## config.mk

```make
export PLATFORM = asap7
export DESIGN_NAME = semaphore_ctrl
export DESIGN_NICKNAME = d
export VERILOG_FILES = /design/src/rtl/semaphore_pkg.sv /design/src/rtl/semaphore_ctrl_tick_timer.sv /design/src/rtl/semaphore_ctrl.sv
export SDC_FILE = /design/constraint.sdc
export NUM_CORES = 1
export LEC_CHECK = 0
export BUFFER_PORTS_ARGS = -buffer_cell BUFx4_ASAP7_75t_R
export CORE_UTILIZATION = 29
export CORNER = BC
export DETAILED_ROUTE_END_ITERATION = 7
export GPL_TIMING_DRIVEN = 0
export PLACE_DENSITY = 0.5
export SETUP_SLACK_MARGIN = 15.0
export SLEW_MARGIN = 40
export SYNTH_ARGS = -nofsm -noshare
export SYNTH_HDL_FRONTEND = slang
export SYNTH_SLANG_ARGS = --single-unit
```

## constraint.sdc

```tcl
# times in ps, capacitances in fF
create_clock -name clk -period 170 [get_ports clk]
set_input_delay 17 -clock clk [delete_from_list [all_inputs] [get_ports clk]]
set_output_delay 17 -clock clk [all_outputs]
set_load 5 [all_outputs]
```

## src/rtl/semaphore_pkg.sv

```systemverilog
// Shared types, default timing and phase-selection helper for the traffic-light controller.
package semaphore_pkg;

    typedef enum logic [1:0] {
        ST_ALLRED,
        ST_GREEN,
        ST_YELLOW,
        ST_FLASH
    } state_e;

    localparam int unsigned DEF_N_PHASES = 2;
    localparam int unsigned DEF_CNT_W    = 8;
    localparam int unsigned DEF_GREEN_T  = 5;
    localparam int unsigned DEF_YELLOW_T = 2;
    localparam int unsigned DEF_ALLRED_T = 1;
    localparam int unsigned DEF_FLASH_T  = 1;
    localparam int unsigned MAX_PHASES   = 32;

    // First requester after cur (cur itself checked last); plain round robin when nobody asks.
    function automatic int unsigned next_phase(input int unsigned cur,
                                               input logic [MAX_PHASES-1:0] req,
                                               input int unsigned n);
        int unsigned nxt;
        int unsigned idx;
        logic        found;
        nxt   = (cur + 1 >= n) ? 0 : cur + 1;
        found = 1'b0;
        for (int unsigned i = 1; i <= MAX_PHASES; i++) begin
            if (!found && i <= n) begin
                idx = cur + i;
                if (idx >= n) idx = idx - n;
                if (req[idx[4:0]]) begin
                    nxt   = idx;
                    found = 1'b1;
                end
            end
        end
        return nxt;
    endfunction

endpackage

```

## src/rtl/semaphore_ctrl_tick_timer.sv

```systemverilog
// Loadable down-counter advanced by the external tick strobe; zero flags expiry.
module tick_timer #(
    parameter int unsigned          CNT_W   = 8,
    parameter logic [CNT_W-1:0]     RST_VAL = '0
) (
    input  logic             clk,
    input  logic             res,
    input  logic             load,
    input  logic [CNT_W-1:0] load_val,
    input  logic             tick,
    output logic             zero
);

    logic [CNT_W-1:0] cnt_q;

    always_ff @(posedge clk) begin
        if (res) begin
            cnt_q <= RST_VAL;
        end else if (load) begin
            cnt_q <= load_val;
        end else if (tick && cnt_q != '0) begin
            cnt_q <= cnt_q - 1'b1;
        end
    end

    assign zero = (cnt_q == '0);

endmodule

```

## src/rtl/semaphore_ctrl.sv

```systemverilog
// N-phase round-robin traffic-light controller with demand skipping and flashing-yellow maintenance mode.
module semaphore_ctrl
    import semaphore_pkg::*;
#(
    parameter int unsigned N_PHASES = DEF_N_PHASES,
    parameter int unsigned CNT_W    = DEF_CNT_W,
    parameter int unsigned GREEN_T  = DEF_GREEN_T,
    parameter int unsigned YELLOW_T = DEF_YELLOW_T,
    parameter int unsigned ALLRED_T = DEF_ALLRED_T,
    parameter int unsigned FLASH_T  = DEF_FLASH_T,
    localparam int unsigned PW      = $clog2(N_PHASES)
) (
    input  logic                clk,
    input  logic                res,
    input  logic                tick,
    input  logic                dis,
    input  logic [N_PHASES-1:0] req,
    output logic [N_PHASES-1:0] red,
    output logic [N_PHASES-1:0] yel,
    output logic [N_PHASES-1:0] grn,
    output logic [PW-1:0]       phase,
    output logic                flashing
);

    localparam logic [CNT_W-1:0] LD_GREEN  = CNT_W'(GREEN_T - 1);
    localparam logic [CNT_W-1:0] LD_YELLOW = CNT_W'(YELLOW_T - 1);
    localparam logic [CNT_W-1:0] LD_ALLRED = CNT_W'(ALLRED_T - 1);
    localparam logic [CNT_W-1:0] LD_FLASH  = CNT_W'(FLASH_T - 1);
    localparam logic [PW-1:0]    LAST_PH   = PW'(N_PHASES - 1);

    state_e              state_q, state_d;
    logic [PW-1:0]       phase_q, phase_d;
    logic                flash_on_q, flash_on_d;
    logic [N_PHASES-1:0] red_q, red_d, yel_q, yel_d, grn_q, grn_d;
    logic                flashing_q;
    logic                tmr_load, tmr_zero, expire;
    logic [CNT_W-1:0]    tmr_val;

    tick_timer #(
        .CNT_W   (CNT_W),
        .RST_VAL (LD_ALLRED)
    ) u_timer (
        .clk      (clk),
        .res      (res),
        .load     (tmr_load),
        .load_val (tmr_val),
        .tick     (tick),
        .zero     (tmr_zero)
    );

    assign expire = tick && tmr_zero;

    always_comb begin
        state_d    = state_q;
        phase_d    = phase_q;
        flash_on_d = flash_on_q;
        tmr_load   = 1'b0;
        tmr_val    = LD_ALLRED;
        if (dis) begin
            if (state_q != ST_FLASH) begin
                state_d    = ST_FLASH;
                flash_on_d = 1'b1;
                tmr_load   = 1'b1;
                tmr_val    = LD_FLASH;
            end else if (expire) begin
                flash_on_d = !flash_on_q;
                tmr_load   = 1'b1;
                tmr_val    = LD_FLASH;
            end
        end else begin
            unique case (state_q)
                ST_ALLRED: if (expire) begin
                    state_d  = ST_GREEN;
                    phase_d  = PW'(next_phase(32'(phase_q), MAX_PHASES'(req), N_PHASES));
                    tmr_load = 1'b1;
                    tmr_val  = LD_GREEN;
                end
                ST_GREEN: if (expire) begin
                    state_d  = ST_YELLOW;
                    tmr_load = 1'b1;
                    tmr_val  = LD_YELLOW;
                end
                ST_YELLOW: if (expire) begin
                    state_d  = ST_ALLRED;
                    tmr_load = 1'b1;
                    tmr_val  = LD_ALLRED;
                end
                ST_FLASH: begin
                    state_d    = ST_ALLRED;
                    phase_d    = LAST_PH;
                    flash_on_d = 1'b0;
                    tmr_load   = 1'b1;
                    tmr_val    = LD_ALLRED;
                end
                default: state_d = ST_ALLRED;
            endcase
        end
    end

    // Lamps decode from next state so the registered outputs line up with the state register.
    always_comb begin
        red_d = '1;
        yel_d = '0;
        grn_d = '0;
        unique case (state_d)
            ST_GREEN: begin
                grn_d[phase_d] = 1'b1;
                red_d[phase_d] = 1'b0;
            end
            ST_YELLOW: begin
                yel_d[phase_d] = 1'b1;
                red_d[phase_d] = 1'b0;
            end
            ST_FLASH: begin
                red_d = '0;
                yel_d = {N_PHASES{flash_on_d}};
            end
            default: ;
        endcase
    end

    always_ff @(posedge clk) begin
        if (res) begin
            state_q    <= ST_ALLRED;
            phase_q    <= LAST_PH;
            flash_on_q <= 1'b0;
            red_q      <= '1;
            yel_q      <= '0;
            grn_q      <= '0;
            flashing_q <= 1'b0;
        end else begin
            state_q    <= state_d;
            phase_q    <= phase_d;
            flash_on_q <= flash_on_d;
            red_q      <= red_d;
            yel_q      <= yel_d;
            grn_q      <= grn_d;
            flashing_q <= (state_d == ST_FLASH);
        end
    end

    assign red      = red_q;
    assign yel      = yel_q;
    assign grn      = grn_q;
    assign phase    = phase_q;
    assign flashing = flashing_q;

endmodule

```

==> impl_metrics.toml, run 1 <==
[timing]
layout_min_cycle_time_ps = 178
worst_slew_pin_slew_ps = 42.0
period_share_pct = 104
final_worst_clock_skew_ps = 2.48
setup_repair_after_global_routing_missed_its_margin = "yes"
hold_ws_ps = 2.15
relSlewSlack_pct = 86.9
finalWorstSetupSlack_ps = -7.61
maxSlewViolCount = 0
maxClockFrequency_ghz = 5.63
timing.final.hold_violations = 0
finalSetupViolations = 6

[synthesis]
postSynthRegisterBits = 19
synth_area_um2 = 16.3
synth_comb_area_leader = "simple AND/OR/NAND/NOR gates"
netlist-cell-type-count = 35
adder_and_majority_cell_fraction_of_the_synthesized_area_pct = 0
synth_warnings = 1
synth_compound_gate_area_share_pct = 24.1
synthCells = 124
ys_seq_area_share_pct = 34.1
area_fraction_in_and_or_nand_and_nor_cells_after_synthesis_pct = 26.2
synth_top_cell_area_share_pct = 34.1
synthesis.nets = 130
synth_top_area_cell = "DFFHQNx1_ASAP7_75t_R"
synth.area.top_cells = "DFFHQNx1_ASAP7_75t_R (34%), INVx1_ASAP7_75t_R (5.7%), NAND3x1_ASAP7_75t_R (3.9%)"
post_synth_xor_area_fraction_pct = 4.93
avgSynthCellArea_um2 = 0.131

[hold_path]
hold_path.class = "input port to register"

[cells_and_area]
seq_area_um2 = 5.57
finish.utilization_pct = 41.5
final_cell_count_no_fill = 215
net_count_of_the_finished_layout = 168
antenna_cells_inserted = 0
ratio_of_cells_with_drive_above_1_in_the_final_layout_pct = 53.4
fillerInstances = 275
multi_input_comb_area_um2 = 9.74
synthesis_to_layout_area_growth_pct = 38.8

[pwr]
comb_power_share_pct = 30.6
seq_power_share_pct = 41.9
vdd.ir_drop.worst_v = 0.00341
p_int_uw = 310
power_switching_uw = 127
clock_power_share_pct = 27.4
leakagePower_nw = 16.7
power.share.switching_pct = 29.1
powerDensity_mw_per_mm2 = 19400

[drt]
m3_wirelength_um = 168
route.detailed.drc = 0
route.detailed.wl_per_inst_um = 1.45
routed-via-count = 1164
final_antenna_net_count = 0
first_pass_iters = 2
routed_wl_um = 311
detail_route.iter0.violations = 9
routedLengthm2_um = 114
number_of_vias_per_cell = 5.41
routed-wl-m4_um = 16

[run_status]
failed_checks = "setup timing"
status = "finished, violations left"

[clocking]
clk_pin_slew_ps = 26
cts.root.buffer_cell = "BUFx2_ASAP7_75t_R"
tritoncts_clock_tree = "done"
cts-root-to-sink-buffers = 2
cts_buffers = 3
clkLatencyLatePin_ps = 34
cts.sink_count = 19
htree_levels = 1

[worst_setup_path]
setup.worst_path.end_class = "register"
setup.worst_path.start_class = "register"
timing.critical_path.required_ps = 200
critPathMaxFanout = 8
critical_path_arrival_ps = 207
critPathKind = "register to register"

[floorplanning]
design.core.area_um2 = 54.3
dieHeight_um = 9.49
pin_count = 14
initial_core_util_pct = 29.9
fp.dieW_um = 9.49
rows = 27
dieArea_um2 = 90.0

[grt]
grt.m3_usage_pct = 9.51
gr-usage-m4_pct = 1.52
grt_first_pass_wirelength_um = 518
via_count_of_the_first_global_routing_pass = 1172
grt.total_usage_pct = 4.53
global_route.peak_usage_layer = "M3"
final_global_route_overflow_total = 0
maximum_number_of_pins_on_one_net_before_global_route_repair = 12
m2_usage_pct = 9.02

[placement]
routability_driven_placement_congestion_ratio = 0.475
dpl.cell_count = 189
dp.final_hpwl_um = 206
port_buffers = 11

[run]
drv.max_cap_violation_count = 0
flip-flops by register name (all words and copies together) (netlist names):
register       flops
flash_on_q         1
flashing           1
grn                2
phase              1
red                2
state_q            2
u_timer.cnt_q      8
yel                2
routing by layer:
layer / vias to the layer above / share of wire [%]
M1: 494 / -
M2: 628 / 37
M3: 31 / 54
M4: 11 / 5.1
M5: 0 / 3.9
M6: 0 / 0
M7: - / 0
cell usage after synthesis:
library cell          count
INVx1_ASAP7_75t_R        21
DFFHQNx1_ASAP7_75t_R     19
AND3x1_ASAP7_75t_R        7
AO21x1_ASAP7_75t_R        6
NAND2x1_ASAP7_75t_R       6
AND2x2_ASAP7_75t_R        5
OA21x2_ASAP7_75t_R        5
AOI21x1_ASAP7_75t_R       4
BUFx2_ASAP7_75t_R         4
NAND3x1_ASAP7_75t_R       4
XNOR2x2_ASAP7_75t_R       4
AND4x2_ASAP7_75t_R        3
BUFx6f_ASAP7_75t_R        3
NOR2x1_ASAP7_75t_R        3
OA211x2_ASAP7_75t_R       3
OAI21x1_ASAP7_75t_R       3
OR2x2_ASAP7_75t_R         3
OR3x1_ASAP7_75t_R         3
AO32x1_ASAP7_75t_R        2
AND5x1_ASAP7_75t_R        1
AND5x2_ASAP7_75t_R        1
AO211x2_ASAP7_75t_R       1
AO22x1_ASAP7_75t_R        1
AOI211x1_ASAP7_75t_R      1
AOI221x1_ASAP7_75t_R      1
BUFx3_ASAP7_75t_R         1
NOR3x1_ASAP7_75t_R        1
OA221x2_ASAP7_75t_R       1
OA22x2_ASAP7_75t_R        1
OA31x2_ASAP7_75t_R        1
OAI22x1_ASAP7_75t_R       1
OR2x4_ASAP7_75t_R         1
OR4x1_ASAP7_75t_R         1
OR5x1_ASAP7_75t_R         1
XOR2x2_ASAP7_75t_R        1
placed cells by master (no fill, tap or decap), types with 2 or more instances in the layout:
cell                  synthesis  routed
INVx1_ASAP7_75t_R            21      21
DFFHQNx1_ASAP7_75t_R         19      17
BUFx3_ASAP7_75t_R             1      14
BUFx6f_ASAP7_75t_R            3      11
BUFx4_ASAP7_75t_R             0      11
BUFx2_ASAP7_75t_R             4       8
AO21x1_ASAP7_75t_R            6       6
OA21x2_ASAP7_75t_R            5       5
AND2x2_ASAP7_75t_R            5       5
AOI21x1_ASAP7_75t_R           4       4
NAND2x1_ASAP7_75t_R           6       4
XNOR2x2_ASAP7_75t_R           4       4
AND3x1_ASAP7_75t_R            7       4
AND4x2_ASAP7_75t_R            3       3
OA211x2_ASAP7_75t_R           3       3
OR2x2_ASAP7_75t_R             3       3
OAI21x1_ASAP7_75t_R           3       3
OR3x1_ASAP7_75t_R             3       3
AND3x4_ASAP7_75t_R            0       2
NAND2x2_ASAP7_75t_R           0       2
AO32x1_ASAP7_75t_R            2       2
NAND3x2_ASAP7_75t_R           0       2
NOR2x1_ASAP7_75t_R            3       2
NAND3x1_ASAP7_75t_R           4       2
DFFHQNx2_ASAP7_75t_R          0       2
power groups by stage:
stage	registers, mW	clock network (mW)	logic, mW
global placement	0.190	0	0.114
global route	0.184	0.127	0.140
CTS	0.183	0.123	0.127
floorplan	0.190	0	0.0945
finish	0.183	0.120	0.134
detailed placement	0.190	0	0.114
kinds of logic after synthesis:
family | Yosys count
and+or+nand+nor | 40
DFF | 19
AOI/OAI and AO/OA | 31
buffers and inverters | 29
xor gates and xnor gates | 5
worst max-delay path: stages (launching register included):
cell	delay (ps)
DFFHQNx1_ASAP7_75t_R	42
BUFx6f_ASAP7_75t_R	14
AND4x2_ASAP7_75t_R	26
BUFx6f_ASAP7_75t_R	15
OA211x2_ASAP7_75t_R	21
OA221x2_ASAP7_75t_R	26
OA31x2_ASAP7_75t_R	25
final timing paths:
check	cells past startpoint	endpoint	startpoint	slack [ps]
hold / removal	2	red[0]$_SDFF_PP1_	res	2
hold reg to reg	2	flash_on_q$_SDFF_PP0_	flash_on_q$_SDFF_PP0_	48
setup / recovery	6	red[0]$_SDFF_PP1_	u_timer.cnt_q[1]$_SDFFE_PP0P_	-8
setup reg to reg	6	red[0]$_SDFF_PP1_	u_timer.cnt_q[1]$_SDFFE_PP0P_	-8
area by class of cell:
type                            instances  area share, %
Buffer                                  8           3.88
Clock buffer                            4           2.00
Inverter                               21           4.07
Multi-Input combinational cell         76           43.2
Sequential cell                        19           24.7
Tap cell                               54           6.98
Timing Repair Buffer                   33           15.2
per-stage QoR:
stage | setup slack, ps | power (mW) | cell area, um^2 | setup TNS, ps
2_1_floorplan | -8.16 | 0.284 | 16.5 | -25.7
3_3_place_gp | -18.2 | 0.304 | 19.2 | -98.5
3_5_place_dp | -17.8 | 0.304 | 19.2 | -104
4_1_cts | -6.74 | 0.433 | 21.3 | -34.5
5_1_grt | -10.3 | 0.451 | 22.6 | -58.4
6_report | -7.61 | 0.437 | 22.6 | -28.8
what timing repair did:
action                                 4_1_cts  5_1_grt
setup buffers                               15        6
hold buffers                                 1        0
resized for setup                            5       13
pin swaps                                   10       13
setup endpoints to repair                   18       18
endpoints found under the hold margin        2        0
(Power assumes the default switching activity.)
==> run 2: changes to the inputs <==
- PLACE_DENSITY: 0.5 -> default
==> impl_metrics.toml, run 2 (same netlist as run 1, synthesis figures left out) <==
[pwr]
seq_power_share_pct = 42.7
power_switching_uw = 123
p_int_uw = 306
power.share.switching_pct = 28.6
leakagePower_nw = 15.5
vdd.ir_drop.worst_v = 0.00426
comb_power_share_pct = 29.6
powerDensity_mw_per_mm2 = 19800
clock_power_share_pct = 27.8

[floorplanning]
rows = 27
fp.dieW_um = 9.49
pin_count = 14
dieHeight_um = 9.49
initial_core_util_pct = 29.9
design.core.area_um2 = 54.3
dieArea_um2 = 90.0

[grt]
via_count_of_the_first_global_routing_pass = 1123
maximum_number_of_pins_on_one_net_before_global_route_repair = 12
grt.total_usage_pct = 4.26
grt_first_pass_wirelength_um = 493
final_global_route_overflow_total = 0

[run_status]
status = "finished, violations left"
failed_checks = "setup timing"

[placement]
port_buffers = 11
place_worst_setup_slack_ps = -17.2
routability_driven_placement_congestion_ratio = 0.478
dp.final_hpwl_um = 194

[timing]
finalWorstSetupSlack_ps = -4.09
maxSlewViolCount = 0
setup_repair_after_global_routing_missed_its_margin = "yes"
period_share_pct = 102
final_worst_clock_skew_ps = 2.92
maxClockFrequency_ghz = 5.74
timing.final.hold_violations = 0
relSlewSlack_pct = 86.7
worst_slew_pin_slew_ps = 42.6
layout_min_cycle_time_ps = 174
finalSetupViolations = 6

[cells_and_area]
synthesis_to_layout_area_growth_pct = 33.5
layout.cells.most_common = "INVx1_ASAP7_75t_R"
ratio_of_cells_with_drive_above_1_in_the_final_layout_pct = 48.4
largest_register_ffs = 8
finish.utilization_pct = 40.0
fillerInstances = 263
mostFrequentLayoutCells = "INVx1_ASAP7_75t_R (21), DFFHQNx1_ASAP7_75t_R (17), BUFx3_ASAP7_75t_R (12)"
antenna_cells_inserted = 0
top_register = "u_timer.cnt_q"
net_count_of_the_finished_layout = 164

[worst_setup_path]
rr_startpoint = "u_timer.cnt_q[0]$_SDFFE_PP0P_"
timing.critical_path.required_ps = 196
setup.worst_path.end_class = "register"
critical_path_arrival_ps = 200
r2r.worst_path.cells = 7
reg2reg_to = "u_timer.cnt_q[2]$_SDFFE_PP0P_"
timing.critical_path.max_delay_family = "compound AO/OA/AOI/OAI gates"
path_cells = "BUFx6f -> BUFx4f -> BUFx6f -> AO21x1 -> OA211x2 -> OR4x1 -> AOI221x1"
timing.critical_path.slowest_cell_delay_ps = 41
critical_path.n_buffers_inverters = 3
worst-r2r-setup-slack_ps = -4
critPathKind = "register to register"
setup.worst_path.start_class = "register"
critPathSlowestCell = "DFFHQNx1_ASAP7_75t_R"
critPathMaxFanout = 3
most_common_cell_type_on_the_critical_path = "BUFx6f_ASAP7_75t_R"

[drt]
route.detailed.drc = 0
route.detailed.wl_per_inst_um = 1.35
first_pass_iters = 2
final_antenna_net_count = 0
routed_wl_um = 285
routed-via-count = 1128
number_of_vias_per_cell = 5.35
detail_route.iter0.violations = 10

[hold_path]
whs_endpoint = "red[0]$_SDFF_PP1_"
hold_path.class = "input port to register"
min_delay_path_depth = 2
hold_start = "res"

[clocking]
clkLatencyLatePin_ps = 34
tritoncts_clock_tree = "done"
cts.root.buffer_cell = "BUFx2_ASAP7_75t_R"
cts_buffers = 3
htree_levels = 1
cts.sink_count = 19
cts-root-to-sink-buffers = 2
clk_pin_slew_ps = 26

[run]
drv.max_cap_violation_count = 0
[run 2: cell types whose count changed in the layout (fill, tap and decap cells not counted), sizes merged]
cell  change
BUF       -4
[run 2: through the flow]
stage	hold slack [ps]	instance area, um^2	TNS (ps)	total power [mW]	std cells
3_3_place_gp	32.6	19.2	-91.5	0.303	189
3_5_place_dp	32.3	19.2	-104	0.304	189
6_report	1.72	21.7	-18.4	0.429	211
5_1_grt	1.05	21.7	-48.4	0.441	211
2_1_floorplan	28.4	16.5	-25.7	0.284	124
4_1_cts	1.87	21.3	-13.7	0.428	209
[run 2: timing repair]
item,4_1_cts,5_1_grt
setup buffers,15,2
pin swaps,10,5
resized for setup,4,2
hold buffers,1,0
setup endpoints to repair,18,18
hold endpoints to repair,2,0
[run 2: cell type report]
class	count	area [um^2]	area share (%)
repair buffers	29	2.92	13.4
plain buffers	8	0.875	4.03
well taps	54	1.57	7.25
clock buffers	4	0.452	2.08
inverters	21	0.919	4.23
flip-flops and latches	19	5.57	25.7
multi-input cells	76	9.40	43.3
[run 2: worst max-delay path by stage]
stage / end / from / cells past startpoint / slack [ps]
6_report: u_timer.cnt_q[2]$_SDFFE_PP0P_ / u_timer.cnt_q[0]$_SDFFE_PP0P_ / 7 / -4
5_1_grt: red[0]$_SDFF_PP1_ / u_timer.cnt_q[0]$_SDFFE_PP0P_ / 6 / -7
4_1_cts: red[0]$_SDFF_PP1_ / u_timer.cnt_q[0]$_SDFFE_PP0P_ / 6 / -4
3_5_place_dp: yel[1]$_SDFF_PP0_ / u_timer.cnt_q[6]$_SDFFE_PP0P_ / 5 / -17
3_3_place_gp: yel[1]$_SDFF_PP0_ / u_timer.cnt_q[6]$_SDFFE_PP0P_ / 5 / -17
2_1_floorplan: yel[1]$_SDFF_PP0_ / u_timer.cnt_q[1]$_SDFFE_PP0P_ / 6 / -8
[run 2: power by group through the flow]
stage | clock, mW | sequential [mW] | combinational (mW)
final | 0.119 | 0.183 | 0.127
after global routing | 0.126 | 0.183 | 0.132
after CTS | 0.121 | 0.183 | 0.124
after detailed placement | 0 | 0.190 | 0.114
after global placement | 0 | 0.190 | 0.113
after floorplan | 0 | 0.190 | 0.0945
[run 2: routing by layer]
metal / GRT usage (%) / routed length [um]
M2: 8.12 / 104
M3: 9.51 / 154
M4: 1.75 / 17
M5: 1.10 / 7
M6: 0 / 0
M7: 0 / 0
==> run 3: changes to the inputs <==
- BUFFER_PORTS_ARGS: -buffer_cell BUFx4_ASAP7_75t_R -> default
- DONT_BUFFER_PORTS: default -> 1
- GPL_TIMING_DRIVEN: 0 -> default
- clock period: 170 -> 221 ps (I/O delays scaled with it)
==> impl_metrics.toml, run 3 (same netlist as run 1, synthesis figures left out) <==
[clocking]
cts.root.buffer_cell = "BUFx2_ASAP7_75t_R"
post_cts_resized = 0
postCtsSetupRepairBufs = 0
clkLatencyLatePin_ps = 35
cts_buffers = 3
clk_pin_slew_ps = 26
tritoncts_clock_tree = "done"
htree_levels = 1
cts-root-to-sink-buffers = 2
cts.sink_count = 19
hold_buffers = 4

[drt]
number_of_vias_per_cell = 5.62
final_antenna_net_count = 0
route.detailed.drc = 0
routed_wl_um = 259
detail_route.iter0.violations = 33
routed-via-count = 1029
route.detailed.wl_per_inst_um = 1.42
first_pass_iters = 3

[worst_setup_path]
setup.worst_path.end_class = "register"
critical_path_arrival_ps = 221
timing.critical_path.required_ps = 248
setup.worst_path.start_class = "register"
critPathKind = "register to register"
critPathMaxFanout = 10

[timing]
hold_ws_ps = 0.491
final_worst_clock_skew_ps = 2.98
finalSetupViolations = 0
maxClockFrequency_ghz = 5.18
fin_setup_tns_ps = 0
period_share_pct = 87.4
worst_slew_pin_slew_ps = 48.7
setup_repair_after_global_routing_missed_its_margin = "no"
timing.final.hold_violations = 0
maxSlewViolCount = 0
layout_min_cycle_time_ps = 193
relSlewSlack_pct = 84.8

[cells_and_area]
antenna_cells_inserted = 0
largest_register_ffs = 8
top_register = "u_timer.cnt_q"
mostFrequentLayoutCells = "INVx1_ASAP7_75t_R (21), DFFHQNx1_ASAP7_75t_R (19), AND3x1_ASAP7_75t_R (7), BUFx2_ASAP7_75t_R (7)"
final_cell_count_no_fill = 183
synthesis_to_layout_area_growth_pct = 11.9
layout.cells.most_common = "INVx1_ASAP7_75t_R"
ratio_of_cells_with_drive_above_1_in_the_final_layout_pct = 33.3
net_count_of_the_finished_layout = 136

[pwr]
powerDensity_mw_per_mm2 = 16900
report.power.total_uw = 308
vdd.ir_drop.worst_v = 0.00276
leakagePower_nw = 10.6

[grt]
via_count_of_the_first_global_routing_pass = 1032
final_global_route_overflow_total = 0
maximum_number_of_pins_on_one_net_before_global_route_repair = 12
grt.total_usage_pct = 3.93
grt_first_pass_wirelength_um = 456

[hold_path]
hold_path.class = "input port to register"

[floorplanning]
fp.dieW_um = 9.49
dieHeight_um = 9.49
pin_count = 14
dieArea_um2 = 90.0
rows = 27
design.core.area_um2 = 54.3
initial_core_util_pct = 29.9

[placement]
port_buffers = 0
dpl.cell_count = 175
routability_driven_placement_congestion_ratio = 0.490
dp.final_hpwl_um = 195

[run_status]
status = "finished, final reports clean"

[run]
drv.max_cap_violation_count = 0
## run 3: path summary, 6_finish.rpt
kind | start | endpoint | slack, ps | depth (start not counted)
max reg2reg | u_timer.cnt_q[6]$_SDFFE_PP0P_ | yel[1]$_SDFF_PP0_ | 28 | 5
min | res | state_q[0]$_SDFF_PP0_ | 0.5 | 2
max | u_timer.cnt_q[6]$_SDFFE_PP0P_ | yel[1]$_SDFF_PP0_ | 28 | 5
min reg2reg | u_timer.cnt_q[6]$_SDFFE_PP0P_ | u_timer.cnt_q[6]$_SDFFE_PP0P_ | 54 | 2
## run 3: area by class of cell
class	count	area, um^2
clock buffer	4	0.452
fill	250	36.1
inverter	21	0.919
multi-input combinational	76	8.98
sequential	19	5.54
tap	54	1.57
timing repair buffer	9	0.729
## run 3: layer usage
layer	global-route usage [%]	vias to the layer above	routed length (um)
M4	2.11	6	22
M5	1.01	0	6
M7	0	-	0
M3	7.91	34	126
M1	-	432	-
M2	8.04	557	104
M6	0	0	0
## run 3: worst max-delay path: stages, from the launching register on
cell,delay [ps]
DFFHQNx1_ASAP7_75t_R,53
AND5x2_ASAP7_75t_R,43
BUFx3_ASAP7_75t_R,23
AND4x2_ASAP7_75t_R,31
OR2x2_ASAP7_75t_R,17
AO32x1_ASAP7_75t_R,18
## run 3: power breakdown
part	internal, mW	switching (mW)	total (mW)	leakage, nW
Combinational	0.0321	0.0412	0.0733	7.26
Clock	0.0490	0.0435	0.0925	0.359
Sequential	0.137	0.00514	0.143	3.01
Total	0.219	0.0898	0.308	10.6
## run 3: stage by stage
step           instance area [um^2]  util (%)  worst slack [ps]
5_1_grt                        18.2      33.5              24.0
6_report                       18.2      33.5              27.8
3_5_place_dp                   17.5      32.1              27.3
2_1_floorplan                  16.3         -              39.5
4_1_cts                        18.2      33.5              28.9
3_3_place_gp                   17.5      32.1              29.8
